$ cat config.mk
export PLATFORM = ihp-sg13g2
export DESIGN_NAME = wave_meter
export DESIGN_NICKNAME = d
export VERILOG_FILES = /design/src/rtl/wave_meter.sv
export SDC_FILE = /design/constraint.sdc
export NUM_CORES = 1
export LEC_CHECK = 0
export BUFFER_PORTS_ARGS = -buffer_cell sg13g2_buf_2
export CAP_MARGIN = 20
export CORE_ASPECT_RATIO = 0.6
export CORE_UTILIZATION = 50
export CTS_CLUSTER_DIAMETER = 60
export CTS_CLUSTER_SIZE = 6
export DETAILED_ROUTE_END_ITERATION = 8
export GPL_TIMING_DRIVEN = 0
export HOLD_SLACK_MARGIN = 0.12
export PLACE_DENSITY = 0.76
export REMOVE_ABC_BUFFERS = 1
export SYNTH_ARGS = -nofsm -noshare
export SYNTH_HDL_FRONTEND = slang
export SYNTH_SLANG_ARGS = --single-unit
$ cat constraint.sdc
create_clock -name i_clk -period 2.3 [get_ports i_clk]
set_input_delay 0.115 -clock i_clk [delete_from_list [all_inputs] [get_ports i_clk]]
set_output_delay 0.115 -clock i_clk [all_outputs]
set_load 0.05 [all_outputs]
$ cat src/rtl/wave_meter.sv
// Waveform meter: hysteretic rising-crossing detector that reports period, max, min and
// peak-to-peak amplitude of one cycle of an 8-bit sample stream.
module wave_meter #(
  parameter int unsigned WIDTH      = 8,
  parameter int unsigned CNT_W      = 16,
  parameter int unsigned THRESH     = 128,
  parameter int unsigned HYST       = 8,
  parameter int unsigned MAX_PERIOD = 65535
) (
  input  logic             i_clk,
  input  logic             i_rst_n,
  input  logic             i_sample_en,
  input  logic [WIDTH-1:0] i_wave_in,
  input  logic             i_start,
  input  logic             i_stop,
  input  logic             i_cont,
  output logic             o_busy,
  output logic             o_done,
  output logic             o_timeout,
  output logic [CNT_W-1:0] o_period,
  output logic [WIDTH-1:0] o_wmax,
  output logic [WIDTH-1:0] o_wmin,
  output logic [WIDTH-1:0] o_amplitude
);

  localparam logic [WIDTH-1:0] LowLvl = WIDTH'(THRESH - HYST);
  localparam logic [WIDTH-1:0] ThrLvl = WIDTH'(THRESH);
  localparam logic [CNT_W-1:0] MaxCnt = CNT_W'(MAX_PERIOD);

  typedef enum logic [1:0] {StIdle, StArm, StMeasure} state_e;

  state_e           r_state, w_state_nxt;
  logic             r_low_seen, w_low_seen_nxt;
  logic [CNT_W-1:0] r_cnt, w_cnt_nxt;
  logic [WIDTH-1:0] r_max, w_max_nxt;
  logic [WIDTH-1:0] r_min, w_min_nxt;
  logic             r_done, w_done_nxt;
  logic             r_timeout, w_timeout_nxt;
  logic [CNT_W-1:0] r_period, w_period_nxt;
  logic [WIDTH-1:0] r_wmax, w_wmax_nxt;
  logic [WIDTH-1:0] r_wmin, w_wmin_nxt;
  logic [WIDTH-1:0] r_amp, w_amp_nxt;

  logic             w_low;
  logic             w_event;
  logic [CNT_W-1:0] w_cnt_inc;
  logic [WIDTH-1:0] w_max_in;
  logic [WIDTH-1:0] w_min_in;

  assign w_low     = i_sample_en && (i_wave_in < LowLvl);
  assign w_event   = i_sample_en && r_low_seen && (i_wave_in >= ThrLvl);
  assign w_cnt_inc = r_cnt + CNT_W'(1);
  assign w_max_in  = (i_wave_in > r_max) ? i_wave_in : r_max;
  assign w_min_in  = (i_wave_in < r_min) ? i_wave_in : r_min;

  always_comb begin
    w_state_nxt    = r_state;
    w_low_seen_nxt = r_low_seen;
    w_cnt_nxt      = r_cnt;
    w_max_nxt      = r_max;
    w_min_nxt      = r_min;
    w_done_nxt     = 1'b0;
    w_timeout_nxt  = r_timeout;
    w_period_nxt   = r_period;
    w_wmax_nxt     = r_wmax;
    w_wmin_nxt     = r_wmin;
    w_amp_nxt      = r_amp;

    if (w_low) begin
      w_low_seen_nxt = 1'b1;
    end else if (w_event) begin
      w_low_seen_nxt = 1'b0;
    end

    if (i_stop) begin
      w_state_nxt = StIdle;
    end else begin
      case (r_state)
        StIdle: begin
          if (i_start) begin
            w_state_nxt    = StArm;
            w_low_seen_nxt = 1'b0;
          end
        end
        StArm: begin
          if (w_event) begin
            w_state_nxt = StMeasure;
            w_cnt_nxt   = '0;
            w_max_nxt   = i_wave_in;
            w_min_nxt   = i_wave_in;
          end
        end
        StMeasure: begin
          if (i_sample_en) begin
            w_cnt_nxt = w_cnt_inc;
            if (w_event) begin
              // Terminating sample closes this cycle and, in continuous mode, opens the next.
              w_period_nxt  = w_cnt_inc;
              w_wmax_nxt    = r_max;
              w_wmin_nxt    = r_min;
              w_amp_nxt     = r_max - r_min;
              w_timeout_nxt = 1'b0;
              w_done_nxt    = 1'b1;
              if (i_cont) begin
                w_cnt_nxt = '0;
                w_max_nxt = i_wave_in;
                w_min_nxt = i_wave_in;
              end else begin
                w_state_nxt = StIdle;
              end
            end else if (w_cnt_inc == MaxCnt) begin
              w_period_nxt  = MaxCnt;
              w_wmax_nxt    = w_max_in;
              w_wmin_nxt    = w_min_in;
              w_amp_nxt     = w_max_in - w_min_in;
              w_timeout_nxt = 1'b1;
              w_done_nxt    = 1'b1;
              w_state_nxt   = StIdle;
            end else begin
              w_max_nxt = w_max_in;
              w_min_nxt = w_min_in;
            end
          end
        end
        default: w_state_nxt = StIdle;
      endcase
    end
  end

  always_ff @(posedge i_clk or negedge i_rst_n) begin
    if (!i_rst_n) begin
      r_state    <= StIdle;
      r_low_seen <= 1'b0;
      r_cnt      <= '0;
      r_max      <= '0;
      r_min      <= '0;
      r_done     <= 1'b0;
      r_timeout  <= 1'b0;
      r_period   <= '0;
      r_wmax     <= '0;
      r_wmin     <= '0;
      r_amp      <= '0;
    end else begin
      r_state    <= w_state_nxt;
      r_low_seen <= w_low_seen_nxt;
      r_cnt      <= w_cnt_nxt;
      r_max      <= w_max_nxt;
      r_min      <= w_min_nxt;
      r_done     <= w_done_nxt;
      r_timeout  <= w_timeout_nxt;
      r_period   <= w_period_nxt;
      r_wmax     <= w_wmax_nxt;
      r_wmin     <= w_wmin_nxt;
      r_amp      <= w_amp_nxt;
    end
  end

  assign o_busy      = (r_state != StIdle);
  assign o_done      = r_done;
  assign o_timeout   = r_timeout;
  assign o_period    = r_period;
  assign o_wmax      = r_wmax;
  assign o_wmin      = r_wmin;
  assign o_amplitude = r_amp;

endmodule
$ cat ihp-sg13g2_excerpts/config.mk
# Excerpt of ihp-sg13g2/config.mk
# A value set with ?= is a default, which the design's own settings replace.
export DONT_USE_CELLS += \
sg13g2_lgcp_1 \
sg13g2_sighold \
sg13g2_slgcp_1 \
sg13g2_dfrbp_2
export MIN_ROUTING_LAYER    ?= Metal2
export MAX_ROUTING_LAYER    ?= Metal5
$ cat ihp-sg13g2_excerpts/tech.lef
# Excerpt of ihp-sg13g2/lef/sg13g2_tech.lef
LAYER Metal1
  TYPE ROUTING ;
  DIRECTION HORIZONTAL ;
  PITCH 0.42 ;
  WIDTH 0.16 ;
END Metal1
LAYER Metal2
  TYPE ROUTING ;
  DIRECTION VERTICAL ;
  PITCH 0.48 ;
  WIDTH 0.20 ;
END Metal2
LAYER Metal3
  TYPE ROUTING ;
  DIRECTION HORIZONTAL ;
  PITCH 0.42 ;
  WIDTH 0.20 ;
END Metal3
LAYER Metal4
  TYPE ROUTING ;
  DIRECTION VERTICAL ;
  PITCH 0.48 ;
  WIDTH 0.20 ;
END Metal4
LAYER Metal5
  TYPE ROUTING ;
  DIRECTION HORIZONTAL ;
  PITCH 0.42 ;
  WIDTH 0.20 ;
END Metal5
# Excerpt of ihp-sg13g2/lef/sg13g2_stdcell.lef
SITE CoreSite
  CLASS CORE ;
  SIZE 0.48 BY 3.78 ;
END CoreSite
$ cat ihp-sg13g2_excerpts/setRC.tcl
# Excerpt of ihp-sg13g2/setRC.tcl
# kohm/um and pF/um, for estimates until the routed wires are extracted.
set_layer_rc -layer Metal2 -resistance 2.53519E-03 -capacitance 1.69121E-04
set_layer_rc -layer Metal3 -resistance 1.54329E-03 -capacitance 1.82832E-04
set_layer_rc -layer Metal4 -resistance 6.31424E-04 -capacitance 1.66454E-04
set_layer_rc -layer Metal5 -resistance 6.84051E-04 -capacitance 8.57431E-05
set_wire_rc -signal -resistance 2.07259E-03 -capacitance 1.73072E-04
set_wire_rc -clock -resistance 2.48603E-03 -capacitance 1.44812E-04
$ cat ihp-sg13g2_excerpts/cells.lib
/* An excerpt, not the whole library; the values are those that the flow read. Cells: for some kinds
   of gate, the type with the most instances after synthesis (run 1). Some cells of the worst setup
   path after layout (run 1) are included. Some of that path's arcs have their delay table, with
   only the index points near the path's slews and loads. Of an arc's conditions, only those that
   set its delay on the path are kept. The other tables are samples, cut to their first index
   points. Other cells, attributes and tables are omitted. */
/* ihp-sg13g2/lib/sg13g2_stdcell_typ_1p20V_25C.lib */
library (sg13g2_stdcell_typ_1p20V_25C) {
  delay_model : table_lookup;
  capacitive_load_unit (1,pf);
  leakage_power_unit : "1pW";
  time_unit : "1ns";
  voltage_unit : "1V";
  nom_temperature : 25;
  nom_voltage : 1.2;
  operating_conditions (sg13g2_stdcell_typ_1p20V_25C) {
    process : 1;
    temperature : 25;
    voltage : 1.2;
  }
  lu_table_template (TIMING_DELAY_7x7ds1) {
    variable_1 : input_net_transition;
    variable_2 : total_output_net_capacitance;
  }
  power_lut_template (passive_POWER_7x1ds1) {
    variable_1 : input_transition_time;
  }
  cell (sg13g2_a221oi_1) {
    area : 14.5152;
    pin (Y) {
      direction : "output";
      function : "!((A1*A2)+(B1*B2)+C1)";
      timing () {
        related_pin : "C1";
        timing_sense : negative_unate;
        timing_type : combinational;
        when : "(!A1 * !A2 * B1 * !B2)";
        cell_fall (TIMING_DELAY_7x7ds1) {
          index_1 ("0.0186, 0.0966");
          index_2 ("0.001, 0.0234, 0.039");
          values ( \
            "0.0251661, 0.0766591, 0.111326", \
            "0.0502462, 0.123242, 0.160686" \
          );
        }
      }
    }
    pin (A1) {
      direction : "input";
      capacitance : 0.00296655;
    }
    pin (A2) {
      direction : "input";
      capacitance : 0.00300247;
    }
    pin (B1) {
      direction : "input";
      capacitance : 0.00292453;
    }
    pin (B2) {
      direction : "input";
      capacitance : 0.00302059;
    }
    pin (C1) {
      direction : "input";
      capacitance : 0.0028559;
    }
  }
  cell (sg13g2_buf_1) {
    area : 7.2576;
    pin (X) {
      direction : "output";
      function : "A";
      timing () {
        related_pin : "A";
        timing_sense : positive_unate;
        timing_type : combinational;
        cell_fall (TIMING_DELAY_7x7ds1) {
          index_1 ("0.0186, 0.0966");
          index_2 ("0.001, 0.0234, 0.039");
          values ( \
            "0.0526983, 0.107891, 0.142774", \
            "0.0854813, 0.142136, 0.177085" \
          );
        }
      }
    }
    pin (A) {
      direction : "input";
      capacitance : 0.00226339;
    }
  }
  cell (sg13g2_dfrbpq_1) {
    area : 48.9888;
    cell_leakage_power : 510.516;
    pin (Q) {
      direction : "output";
      function : "IQ";
    }
    pin (CLK) {
      direction : "input";
      capacitance : 0.00276968;
      internal_power () {
        rise_power (passive_POWER_7x1ds1) {
          index_1 ("0.0186, 0.0966, 0.174");
          values ( \
            "0.0110468, 0.0106605, 0.0106869" \
          );
        }
      }
    }
    pin (D) {
      direction : "input";
      capacitance : 0.00141962;
    }
    pin (RESET_B) {
      direction : "input";
      capacitance : 0.00508666;
    }
    ff (IQ,IQN) {
      clear : "RESET_B'";
      clocked_on : "CLK";
      next_state : "D";
    }
  }
  cell (sg13g2_nand2_1) {
    area : 7.2576;
    cell_leakage_power : 81.2456;
    pin (Y) {
      direction : "output";
      function : "!(A*B)";
    }
    pin (A) {
      direction : "input";
      capacitance : 0.00288593;
    }
    pin (B) {
      direction : "input";
      capacitance : 0.00297812;
    }
  }
  cell (sg13g2_nor4_1) {
    area : 10.8864;
    pin (Y) {
      direction : "output";
      function : "!(A+B+C+D)";
      timing () {
        related_pin : "C";
        timing_sense : negative_unate;
        timing_type : combinational;
        cell_rise (TIMING_DELAY_7x7ds1) {
          index_1 ("0.0186, 0.0966");
          index_2 ("0.001, 0.0234, 0.039");
          values ( \
            "0.0976314, 0.364548, 0.54786", \
            "0.121566, 0.390387, 0.574334" \
          );
        }
      }
    }
    pin (A) {
      direction : "input";
      capacitance : 0.00298675;
    }
    pin (B) {
      direction : "input";
      capacitance : 0.003003;
    }
    pin (C) {
      direction : "input";
      capacitance : 0.00297233;
    }
    pin (D) {
      direction : "input";
      capacitance : 0.00283259;
    }
  }
  cell (sg13g2_o21ai_1) {
    area : 9.072;
    cell_leakage_power : 126.64;
    pin (Y) {
      direction : "output";
      function : "!((A1+A2)*B1)";
      timing () {
        related_pin : "A1";
        timing_sense : negative_unate;
        timing_type : combinational;
        cell_rise (TIMING_DELAY_7x7ds1) {
          index_1 ("0.0186, 0.0966");
          index_2 ("0.001, 0.0234");
          values ( \
            "0.0668415, 0.223627", \
            "0.0953483, 0.256032" \
          );
        }
      }
    }
    pin (A1) {
      direction : "input";
      capacitance : 0.00337155;
    }
    pin (A2) {
      direction : "input";
      capacitance : 0.0033406;
    }
    pin (B1) {
      direction : "input";
      capacitance : 0.00320963;
    }
  }
  cell (sg13g2_or2_1) {
    area : 9.072;
    pin (X) {
      direction : "output";
      function : "(A+B)";
      timing () {
        related_pin : "A";
        timing_sense : positive_unate;
        timing_type : combinational;
        cell_fall (TIMING_DELAY_7x7ds1) {
          index_1 ("0.0186, 0.0966");
          index_2 ("0.001, 0.0234, 0.039");
          values ( \
            "0.0927283, 0.157376, 0.193404", \
            "0.122088, 0.187558, 0.223618" \
          );
        }
      }
    }
    pin (A) {
      direction : "input";
      capacitance : 0.00246875;
    }
    pin (B) {
      direction : "input";
      capacitance : 0.00229712;
    }
  }
  cell (sg13g2_xnor2_1) {
    area : 14.5152;
    pin (Y) {
      direction : "output";
      function : "!(A^B)";
      timing () {
        related_pin : "B";
        timing_sense : non_unate;
        timing_type : combinational;
        cell_rise (TIMING_DELAY_7x7ds1) {
          index_1 ("0.0186, 0.0966, 0.174");
          index_2 ("0.001, 0.0234, 0.039");
          values ( \
            "0.04714, 0.18021, 0.270233", \
            "0.0754391, 0.216223, 0.306536", \
            "0.0931871, 0.250497, 0.341779" \
          );
        }
      }
    }
    pin (A) {
      direction : "input";
      capacitance : 0.00562179;
    }
    pin (B) {
      direction : "input";
      capacitance : 0.00508831;
    }
  }
}
**Cells and area after synthesis (run 1), for the excerpt's cell types**

Cells by type:

| cell | count | total area (µm²) |
|---|---|---|
| o21ai_1 | 106 | 961.6 |
| nand2_1 | 78 | 566.1 |
| dfrbpq_1 | 77 | 3772.1 |
| buf_1 | 32 | 232.2 |
| xnor2_1 | 22 | 319.3 |
| a221oi_1 | 17 | 246.8 |
| or2_1 | 9 | 81.6 |
| nor4_1 | 2 | 21.8 |
| other types (30) | 294 | 3182.2 |
| total | 637 | 9383.8 |

**Worst setup path after layout (run 1), arc by arc**

Loads are pin plus wire capacitance. Wire resistance can move a delay away from a plain table lookup.

- Kind: input port to flip-flop
- Arrival at the input port: 0.1150 ns

Arcs:

| cell | timing arc | edges | input wire delay (ns) | slew at the input (ns) | load (pF) | cell delay (ns) |
|---|---|---|---|---|---|---|
| dlygate4sd3_1 | A -> X | rise -> rise | 0.0000 | 0.0000 | 0.0046 | 0.3479 |
| buf_4 | A -> X | rise -> rise | 0.0000 | 0.0401 | 0.0337 | 0.1090 |
| xnor2_1 | B -> Y | rise -> rise | 0.0005 | 0.0491 | 0.0086 | 0.1041 |
| nand4_1 | C -> Y | rise -> fall | 0.0001 | 0.1015 | 0.0050 | 0.1387 |
| a21oi_1 | B1 -> Y | fall -> rise | 0.0000 | 0.0987 | 0.0050 | 0.0974 |
| a221oi_1 | C1 -> Y | rise -> fall | 0.0000 | 0.0782 | 0.0158 | 0.0891 |
| a21o_2 | A2 -> X | fall -> fall | 0.0003 | 0.1450 | 0.0342 | 0.2290 |
| buf_8 | A -> X | fall -> fall | 0.0003 | 0.0790 | 0.0442 | 0.1069 |
| buf_1 | A -> X | fall -> fall | 0.0006 | 0.0327 | 0.0106 | 0.0824 |
| nor4_1 | C -> Y | fall -> rise | 0.0002 | 0.0418 | 0.0080 | 0.1886 |
| a21oi_1 | B1 -> Y | rise -> fall | 0.0001 | 0.1958 | 0.0184 | 0.1385 |
| and4_1 | C -> X | fall -> fall | 0.0005 | 0.1288 | 0.0138 | 0.1570 |
| or2_1 | A -> X | fall -> fall | 0.0002 | 0.0555 | 0.0166 | 0.1518 |
| o21ai_1 | A1 -> Y | fall -> rise | 0.0002 | 0.0677 | 0.0089 | 0.1411 |
| or4_1 | A -> X | rise -> rise | 0.0001 | 0.1310 | 0.0034 | 0.1312 |
| and4_1 | A -> X | rise -> rise | 0.0000 | 0.0300 | 0.0018 | 0.1211 |

- Data arrival time: 2.4521 ns
- Data required time: 2.4814 ns
- Path slack: 0.0292 ns

==> results.sh, run 1 <==
export IMPL_synth_ff_type="dfrbpq_1"
export IMPL_die_area_sq_um=29900
export IMPL_viasPerCell=6.946
export IMPL_area_growth_pct=18.06
export IMPL_overflow=0
export IMPL_power_frac_comb=0.312
export IMPL_numCtsBuffers=17
export IMPL_finalSetupViolCount=0
export IMPL_yosysUniqueCellTypes=38
export IMPL_violations="fanout limit"
export IMPL_grt_pass1_wl_um=33700
export IMPL_htreeDepth=4
export IMPL_leakage_nw=514.4
export IMPL_grt_antenna_before_repair=0
export IMPL_worstPathRequired_ns=2.48
export IMPL_ys_seq_elements=77
export IMPL_p_int_mw=3.731
export IMPL_synth_avg_cell_area_sq_um=14.73
export IMPL_period_minus_slack_ns=2.271
export IMPL_r2r_setup_slack_ns=0.05
export IMPL_ir_worst_vdd_mv=16.53
export IMPL_final_cell_mix="o21ai_1, buf_1, nand2_1"
export IMPL_p_seq_frac=0.402
export IMPL_yosys_warnings=1
export IMPL_power_share_clock=0.286
export IMPL_hold_ws_ns=0.1645
export IMPL_ios=57
export IMPL_nWellTaps=0
export IMPL_wl_per_cell_um=29.43
export IMPL_diodes=0
export IMPL_grtUsageTotal=0.09791
export IMPL_swShare=0.2809
export IMPL_hold_violations=0
export IMPL_clock_path_buffers=2
export IMPL_cp_arrival_ns=2.45
export IMPL_drt_drc_violations_left=0
export IMPL_cp_end_kind="flip-flop"
export IMPL_place_gp_congestion=0.4972
export IMPL_drive_gt1_frac=0.1688
export IMPL_fmax_ghz=0.4404
export IMPL_fillers=907
export IMPL_cpMaxStageDelayCell="dlygate4sd3_1"
export IMPL_first_pass_iters=4
export IMPL_cp_max_fo=8
export IMPL_tritoncts="built"
export IMPL_period_share=0.9873
export IMPL_drt_iter0_drc=527
export IMPL_slew_headroom=0.8633
export IMPL_via_count=5307
export IMPL_clockRootBuffer="buf_8"
export IMPL_die_width_um=211.9
export IMPL_cts_sink_count=77
export IMPL_seq_area_frac_synth=0.4020
export IMPL_layout_commonest_cell="o21ai_1"
export IMPL_clk_pin_slew_ns=0.03
export IMPL_grt_max_degree=17
export IMPL_drv_fanout=1
export IMPL_rows=27
export IMPL_path_class="in -> reg"
export IMPL_slew_violations=0
export IMPL_outcome="finished with violations"
export IMPL_start_kind="primary input"
export IMPL_final_cell_area_sq_um=11080
export IMPL_drtAntennaViolNets=0
export IMPL_synth_cells=637
export IMPL_slowest_delay_ns=0.35
export IMPL_nNetsFinal=777
export IMPL_post_place_ws_ns=-0.5058
export IMPL_place_hpwl_um=16290
export IMPL_finClkSkew_ns=0.01260
export IMPL_clock_latency_ns=0.30
export IMPL_worst_pin_slew_ns=0.3426
export IMPL_p_per_area_nw_per_um2=468.3
export IMPL_dpl_cell_area_sq_um=9631
export IMPL_coreArea_sq_um=17980
export IMPL_portBuffers=56
export IMPL_drv_cap=0
export IMPL_switchingPower_mw=1.457
export IMPL_synth_area_sq_um=9384
export IMPL_grt_pass1_vias=5000
export IMPL_path_cells="dlygate4sd3_1 -> buf_4 -> xnor2_1 -> nand4_1 -> a21oi_1 -> a221oi_1 -> a21o_2 -> buf_8 -> buf_1 -> nor4_1 -> a21oi_1 -> and4_1 -> or2_1 -> o21ai_1 -> or4_1 -> and4_1"
export IMPL_dieHeight_um=141.1
export IMPL_hold_class="in -> reg"
export IMPL_totalWireLength_um=22490
export IMPL_initial_core_util=0.5219
export IMPL_worst_slack_ns=0.02924
[per-layer routing]
metal	wire length [um]	share of wire	GRT usage
Metal3	10440	0.46	0.1685
Metal4	1848	0.082	0.005313
Metal5	114	0.0051	0
Metal2	10080	0.45	0.2245
[path summary, 6_finish.rpt]
check | startpoint | end | cells past startpoint
setup / recovery | i_wave_in[1] | o_amplitude[5] | 16
hold / removal | i_wave_in[7] | r_max[7] | 4
setup reg to reg | r_max[1] | o_amplitude[5] | 14
hold reg to reg | o_period[12] | o_period[12] | 2
max in group asynchronous | i_rst_n | r_min[6] | 4
min in group asynchronous | i_rst_n | r_cnt[3] | 3
[cell type report]
cell class / instances / area, sq um / area share
multi-input cells: 474 / 4766 / 0.4302
flip-flops and latches: 77 / 3783 / 0.3415
repair buffers: 171 / 1628 / 0.1469
clock buffers: 17 / 749.3 / 0.06764
inverters: 22 / 136.1 / 0.01228
clock inverters: 3 / 16.33 / 0.001474
[worst max-delay path, delay by kind of cell]
kind / cells / cell delay, ns
AOI/OAI and AO/OA: 5 / 0.70
xor gates and xnor gates: 1 / 0.10
buffers and inverters: 4 / 0.65
and+or+nand+nor: 6 / 0.89
[cells in the mapped netlist, types with 8 or more instances]
cell      instances  area [sq um]
nand3_1           8         72.58
xnor2_1          22         319.3
buf_1            32         232.2
buf_4             8         116.1
inv_1            19         103.4
nor2b_1          18         163.3
nor2_1           36         261.3
mux2_1           22         399.2
nand4_1           9         97.98
nand2_1          78         566.1
a221oi_1         17         246.8
dfrbpq_1         77          3772
a21oi_1          49         444.5
or2_1             9         81.65
nand2b_1         20         181.4
o21ai_1         106         961.6
buf_8            13         306.6
and2_1           14         127.0
a21o_1           17         215.9
nor3_1           10         90.72
buf_2            11         99.79
[power groups by stage]
stage	clock network [mW]	logic [mW]	registers (mW)
global placement	0	1.18	2.11
finish	1.49	1.62	2.08
CTS	1.50	1.41	2.07
floorplan	0	0.914	2.11
detailed placement	0	1.33	2.08
global route	1.56	1.74	2.10
[through the flow]
step,cells,setup TNS [ns],power (mW),util
global route,764,-0.1771,5.395,0.6162
floorplan,573,-0.07912,3.025,-
finish,764,0,5.188,0.6162
global placement,629,-21.63,3.295,0.5082
CTS,730,0,4.987,0.5944
detailed placement,697,-6.402,3.413,0.5357
[flip-flops by register name (all words and copies together), names as in the netlist, 2 cells and up]
register / cells
o_wmin: 8
o_amplitude: 8
r_state: 2
o_period: 16
r_cnt: 16
r_max: 8
o_wmax: 8
r_min: 8
[cell families after synthesis]
family                    synth area share
AOI/OAI and AO/OA                   0.2103
xor gates and xnor gates           0.04331
buffers and inverters              0.09416
DFF                                 0.4020
muxes                              0.04254
and+or+nand+nor                     0.2077
[what timing repair did]
item	4_1_cts	5_1_grt
pin swaps	8	22
resized for setup	30	33
endpoints found under the setup margin	25	30
hold endpoints to repair	12	0
setup buffers	7	35
hold buffers	9	0
Power figures use the tool's default switching activity.
==> run 2: changes to the inputs <==
--- a/config.mk
+++ b/config.mk
@@ -5,16 +5,15 @@
 export SDC_FILE = /design/constraint.sdc
 export NUM_CORES = 1
 export LEC_CHECK = 0
-export BUFFER_PORTS_ARGS = -buffer_cell sg13g2_buf_2
 export CAP_MARGIN = 20
 export CORE_ASPECT_RATIO = 0.6
 export CORE_UTILIZATION = 50
 export CTS_CLUSTER_DIAMETER = 60
 export CTS_CLUSTER_SIZE = 6
 export DETAILED_ROUTE_END_ITERATION = 8
-export GPL_TIMING_DRIVEN = 0
+export DONT_BUFFER_PORTS = 1
 export HOLD_SLACK_MARGIN = 0.12
-export PLACE_DENSITY = 0.76
+export PLACE_DENSITY = 0.72
 export REMOVE_ABC_BUFFERS = 1
 export SYNTH_ARGS = -nofsm -noshare
 export SYNTH_HDL_FRONTEND = slang
==> run 2 against run 1 <==
  * The flow still finishes with violations (fanout limit)
  * Design area decreased by 8.6%
  * Core utilization decreased by 5.3 points
  * Final cell count is 12% lower
==> results.sh, run 2 (synthesis results as in run 1) <==
export IMPL_period_share=0.9767
export IMPL_start_kind="flip-flop"
export IMPL_dpl_cell_area_sq_um=8970
export IMPL_hold_violations=0
export IMPL_finalSetupViolCount=0
export IMPL_leakage_nw=550.5
export IMPL_overflow=0
export IMPL_grtUsageTotal=0.09203
export IMPL_clock_path_buffers=2
export IMPL_worstPathRequired_ns=2.49
export IMPL_drt_drc_violations_left=0
export IMPL_cp_arrival_ns=2.43
export IMPL_area_growth_pct=7.889
export IMPL_slew_headroom=0.8632
export IMPL_clockRootBuffer="buf_8"
export IMPL_htreeDepth=4
export IMPL_clk_pin_slew_ns=0.03
export IMPL_hold_class="in -> reg"
export IMPL_nNetsFinal=684
export IMPL_place_hpwl_um=14820
export IMPL_rows=27
export IMPL_clock_latency_ns=0.30
export IMPL_final_cell_mix="o21ai_1, nand2_1, dfrbpq_1"
export IMPL_initial_core_util=0.5219
export IMPL_place_gp_congestion=0.5185
export IMPL_outcome="finished with violations"
export IMPL_reg2reg_depth=12
export IMPL_die_area_sq_um=29900
export IMPL_r2r_start="r_max[1]"
export IMPL_worst_pin_slew_ns=0.3430
export IMPL_viasPerCell=7.057
export IMPL_post_place_ws_ns=0.09844
export IMPL_cp_max_fo=8
export IMPL_portBuffers=0
export IMPL_path_class="reg -> reg"
export IMPL_cp_end_kind="flip-flop"
export IMPL_diodes=0
export IMPL_drv_fanout=1
export IMPL_via_count=4735
export IMPL_grt_pass1_wl_um=31390
export IMPL_p_per_area_nw_per_um2=490.5
export IMPL_totalWireLength_um=20830
export IMPL_worst_slack_ns=0.05360
export IMPL_first_pass_iters=5
export IMPL_finClkSkew_ns=0.01532
export IMPL_fmax_ghz=0.4452
export IMPL_ir_worst_vdd_mv=24.67
export IMPL_dieHeight_um=141.1
export IMPL_violations="fanout limit"
export IMPL_numCtsBuffers=17
export IMPL_cts_sink_count=77
export IMPL_nWellTaps=0
export IMPL_grt_pass1_vias=4742
export IMPL_ios=57
export IMPL_drive_gt1_frac=0.05663
export IMPL_drt_iter0_drc=412
export IMPL_min_from="i_wave_in[2]"
export IMPL_drtAntennaViolNets=0
export IMPL_layout_commonest_cell="o21ai_1"
export IMPL_grt_antenna_before_repair=0
export IMPL_final_cell_area_sq_um=10120
export IMPL_placedCellCount=619
export IMPL_die_width_um=211.9
export IMPL_tritoncts="built"
export IMPL_grt_max_degree=78
export IMPL_period_minus_slack_ns=2.246
export IMPL_cp_startpoint="r_max[1]"
export IMPL_min_path_cells=3
export IMPL_wl_per_cell_um=31.04
export IMPL_slew_violations=0
export IMPL_fin_cells=671
export IMPL_drv_cap=0
export IMPL_coreArea_sq_um=17980
-- run 2: cell types whose count changed in the layout (fill, tap and decap cells not counted), moves of 5 or more --
cell and delta:
buf_8 -9, dlygate4sd3_1 +8, dfrbpq_1 +6, buf_2 -59, buf_4 -5, dfrbpq_2 -6
buf_1 -27
-- run 2: report_power, final --
group	internal (mW)	switching (mW)
combinational	0.564	0.792
sequential	1.97	0.148
clock	1.04	0.450
-- run 2: area by class of cell --
class                   count  area (sq um)
repair buffers             78         727.6
flip-flops and latches     77          3772
clock buffers              17         749.3
multi-input cells         474          4730
inverters                  22         128.8
clock inverters             3         16.33
fillers                   981          7855
-- run 2: critical path: stages (launching register included) --
cell	delay, ns
dfrbpq_1	0.27
xnor2_1	0.11
nand4_1	0.06
a21oi_1	0.04
a221oi_1	0.25
a21o_2	0.26
mux2_1	0.23
o21ai_1	0.16
and4_1	0.21
or2_1	0.15
o21ai_1	0.11
or4_1	0.21
and4_1	0.08
-- run 2: stage by stage --
step	util	hold slack, ns	power, mW	setup TNS, ns
2_1_floorplan	-	0.1677	3.025	-0.07912
3_3_place_gp	0.4989	0.1736	3.330	0
3_5_place_dp	0.4989	0.1740	3.370	0
4_1_cts	0.5552	0.1366	4.924	0
5_1_grt	0.5631	0.1257	5.161	-0.02645
6_report	0.5631	0.1207	4.966	0
-- run 2: per-layer routing --
| layer | wire length, um | global-route usage |
|---|---|---|
| Metal2 | 9248 | 0.1963 |
| Metal5 | 86 | 0 |
| Metal4 | 761 | 0.001822 |
| Metal3 | 10730 | 0.1719 |
-- run 2: final timing paths --
kind / slack (ns) / to
min reg2reg: 0.33 / r_min[3]
max reg2reg: 0.05 / o_amplitude[5]
max in group asynchronous: 1.19 / r_cnt[7]
min: 0.12 / o_wmax[2]
min in group asynchronous: 0.65 / o_wmax[0]
max: 0.05 / o_amplitude[5]
-- run 2: what timing repair did --
item	CTS	global route
setup buffers	0	2
endpoints found under the setup margin	0	1
hold buffers	15	1
hold endpoints to repair	106	1
resized for setup	0	1
==> run 3: changes to the inputs <==
--- a/config.mk
+++ b/config.mk
@@ -5,15 +5,15 @@
 export SDC_FILE = /design/constraint.sdc
 export NUM_CORES = 1
 export LEC_CHECK = 0
+export ABC_CLOCK_PERIOD_IN_PS = 2300
 export CAP_MARGIN = 20
 export CORE_ASPECT_RATIO = 0.6
-export CORE_UTILIZATION = 50
-export CTS_CLUSTER_DIAMETER = 60
+export CORE_UTILIZATION = 30
 export CTS_CLUSTER_SIZE = 6
 export DETAILED_ROUTE_END_ITERATION = 8
 export DONT_BUFFER_PORTS = 1
 export HOLD_SLACK_MARGIN = 0.12
-export PLACE_DENSITY = 0.72
+export PLACE_DENSITY = 0.49
 export REMOVE_ABC_BUFFERS = 1
 export SYNTH_ARGS = -nofsm -noshare
 export SYNTH_HDL_FRONTEND = slang
==> run 3 against run 2 <==
  * First-iteration DRC count shrank 45%
  * The flow still finishes with violations (fanout limit)
  * Critical path type unchanged
  * Clock-buffer cell count is the same
  * Fmax grew 5.0%
  * Final cell count shrank 1.8%
  * Highest routed layer unchanged
  * Wire length grew 3.4%
==> results.sh, run 3 (synthesis results as in run 1) <==
export IMPL_highest_layer="Metal5"
export IMPL_grt_max_degree=78
export IMPL_wl_per_cell_um=32.67
export IMPL_total_power_mw=4.964
export IMPL_r2r_start="r_min[0]"
export IMPL_tritoncts="built"
export IMPL_portBuffers=0
export IMPL_initial_core_util=0.3111
export IMPL_diodes=0
export IMPL_grt_antenna_before_repair=0
export IMPL_period_share=0.9302
export IMPL_outcome="finished with violations"
export IMPL_place_gp_congestion=0.4723
export IMPL_htreeDepth=4
export IMPL_place_hpwl_um=15880
export IMPL_grt_pass1_vias=4622
export IMPL_fillers=1966
export IMPL_drt_drc_violations_left=0
export IMPL_cp_max_fo=7
export IMPL_path_class="reg -> reg"
export IMPL_drv_cap=0
export IMPL_fmax_ghz=0.4674
export IMPL_rsz0062_at_grt="false"
export IMPL_r2r_end="o_amplitude[5]"
export IMPL_hold_violations=0
export IMPL_clk_pin_slew_ns=0.03
export IMPL_ios=57
export IMPL_hold_class="in -> reg"
export IMPL_wl_metal3_um=11390
export IMPL_wl_metal4_um=510
export IMPL_drive_gt1_frac=0.05615
export IMPL_area_growth_pct=7.192
export IMPL_violations="fanout limit"
export IMPL_leakage_nw=1308
export IMPL_drtAntennaViolNets=0
export IMPL_nNetsFinal=672
export IMPL_clock_path_buffers=2
export IMPL_drv_fanout=2
export IMPL_grtUsageTotal=0.06434
export IMPL_clock_latency_ns=0.30
export IMPL_dieHeight_um=172.0
export IMPL_p_per_area_nw_per_um2=493.5
export IMPL_fin_util=0.3335
export IMPL_finClkSkew_ns=0.005773
export IMPL_min_path_cells=3
export IMPL_worstPathRequired_ns=2.48
export IMPL_worst_pin_slew_ns=0.3200
export IMPL_viasPerCell=6.869
export IMPL_slew_violations=0
export IMPL_nWellTaps=0
export IMPL_cts_sink_count=77
export IMPL_ir_worst_vdd_mv=3.959
export IMPL_seqCellArea_sq_um=3774
export IMPL_grt_pass1_wl_um=32870
export IMPL_first_pass_iters=4
export IMPL_r2r_setup_slack_ns=0.16
export IMPL_drt_iter0_drc=225
export IMPL_worstHoldEndpoint="o_wmax[2]"
export IMPL_coreArea_sq_um=30160
export IMPL_overflow=0
export IMPL_numCtsBuffers=17
export IMPL_final_cell_area_sq_um=10060
export IMPL_finalSetupViolCount=0
export IMPL_layout_commonest_cell="o21ai_1"
export IMPL_start_kind="flip-flop"
export IMPL_slew_headroom=0.8724
export IMPL_via_count=4527
export IMPL_die_width_um=263.3
export IMPL_period_minus_slack_ns=2.140
export IMPL_totalWireLength_um=21530
export IMPL_clockRootBuffer="buf_8"
export IMPL_metal2_length_um=9421
export IMPL_cp_end_kind="flip-flop"
export IMPL_reg2reg_depth=12
export IMPL_multi_input_area_sq_um=4730
export IMPL_final_cell_mix="o21ai_1, nand2_1, dfrbpq_1"
export IMPL_dpl_cell_area_sq_um=8981
export IMPL_min_from="i_wave_in[2]"
export IMPL_cp_arrival_ns=2.32
export IMPL_die_area_sq_um=45290
export IMPL_rows=35
[run 3: changes by cell type in the layout (fill, tap and decap cells not counted), sizes merged]
cell,previous run,this run
buf,79,68
dlygate4sd2,0,1
dlygate4sd3,16,14
[run 3: how the worst max path moves through the flow]
| stage | from | endpoint | slack [ns] |
|---|---|---|---|
| 6_report | r_min[0] | o_amplitude[5] | 0.16 |
| 3_3_place_gp | r_max[3] | o_amplitude[5] | 0.19 |
| 2_1_floorplan | r_cnt[0] | o_amplitude[5] | -0.08 |
| 5_1_grt | r_cnt[1] | o_wmin[1] | 0.008 |
| 4_1_cts | i_wave_in[3] | o_amplitude[5] | 0.08 |
| 3_5_place_dp | r_min[0] | o_amplitude[5] | 0.15 |
[run 3: per-stage QoR]
step	TNS [ns]	hold WS [ns]	instances	worst slack, ns
floorplan	-0.07912	0.1677	573	-0.07912
global placement	0	0.1768	621	0.1937
detailed placement	0	0.1765	621	0.1532
CTS	0	-0.07073	655	0.08032
global route	0	0.1502	659	0.007823
finish	0	0.1356	659	0.1605
[run 3: cell type report]
| cell class | count | area share |
|---|---|---|
| multi-input combinational | 474 | 0.4702 |
| sequential | 77 | 0.3752 |
| clock buffer | 17 | 0.07450 |
| timing repair buffer | 66 | 0.06512 |
| inverter | 22 | 0.01335 |
| clock inverter | 3 | 0.001623 |
[run 3: power breakdown]
group | switching (mW) | internal, mW
Clock | 0.483 | 1.04
Sequential | 0.150 | 1.97
Combinational | 0.765 | 0.552
Total | 1.40 | 3.56
[run 3: repair_timing]
action / in CTS / in global routing
setup endpoints to repair: 0 / 10
hold buffers: 14 / 2
hold endpoints to repair: 108 / 77
resized for setup: 0 / 5
setup buffers: 0 / 2
[run 3: routing by layer]
layer	global-route usage	vias to the layer above
Metal5	0.001297	-
Metal4	0	12
Metal3	0.1218	107
Metal2	0.1348	2127
Metal1	-	2281
[run 3: worst max-delay path: stages, from the launching register on]
cell and delay (ns):
dfrbpq_1 0.26, nor2b_2 0.16, a221oi_1 0.07, a221oi_1 0.17, or3_2 0.16, nand3_1 0.13
a221oi_1 0.24, o21ai_1 0.14, and4_1 0.13, or2_1 0.16, o21ai_1 0.14, or4_1 0.13
and4_1 0.14
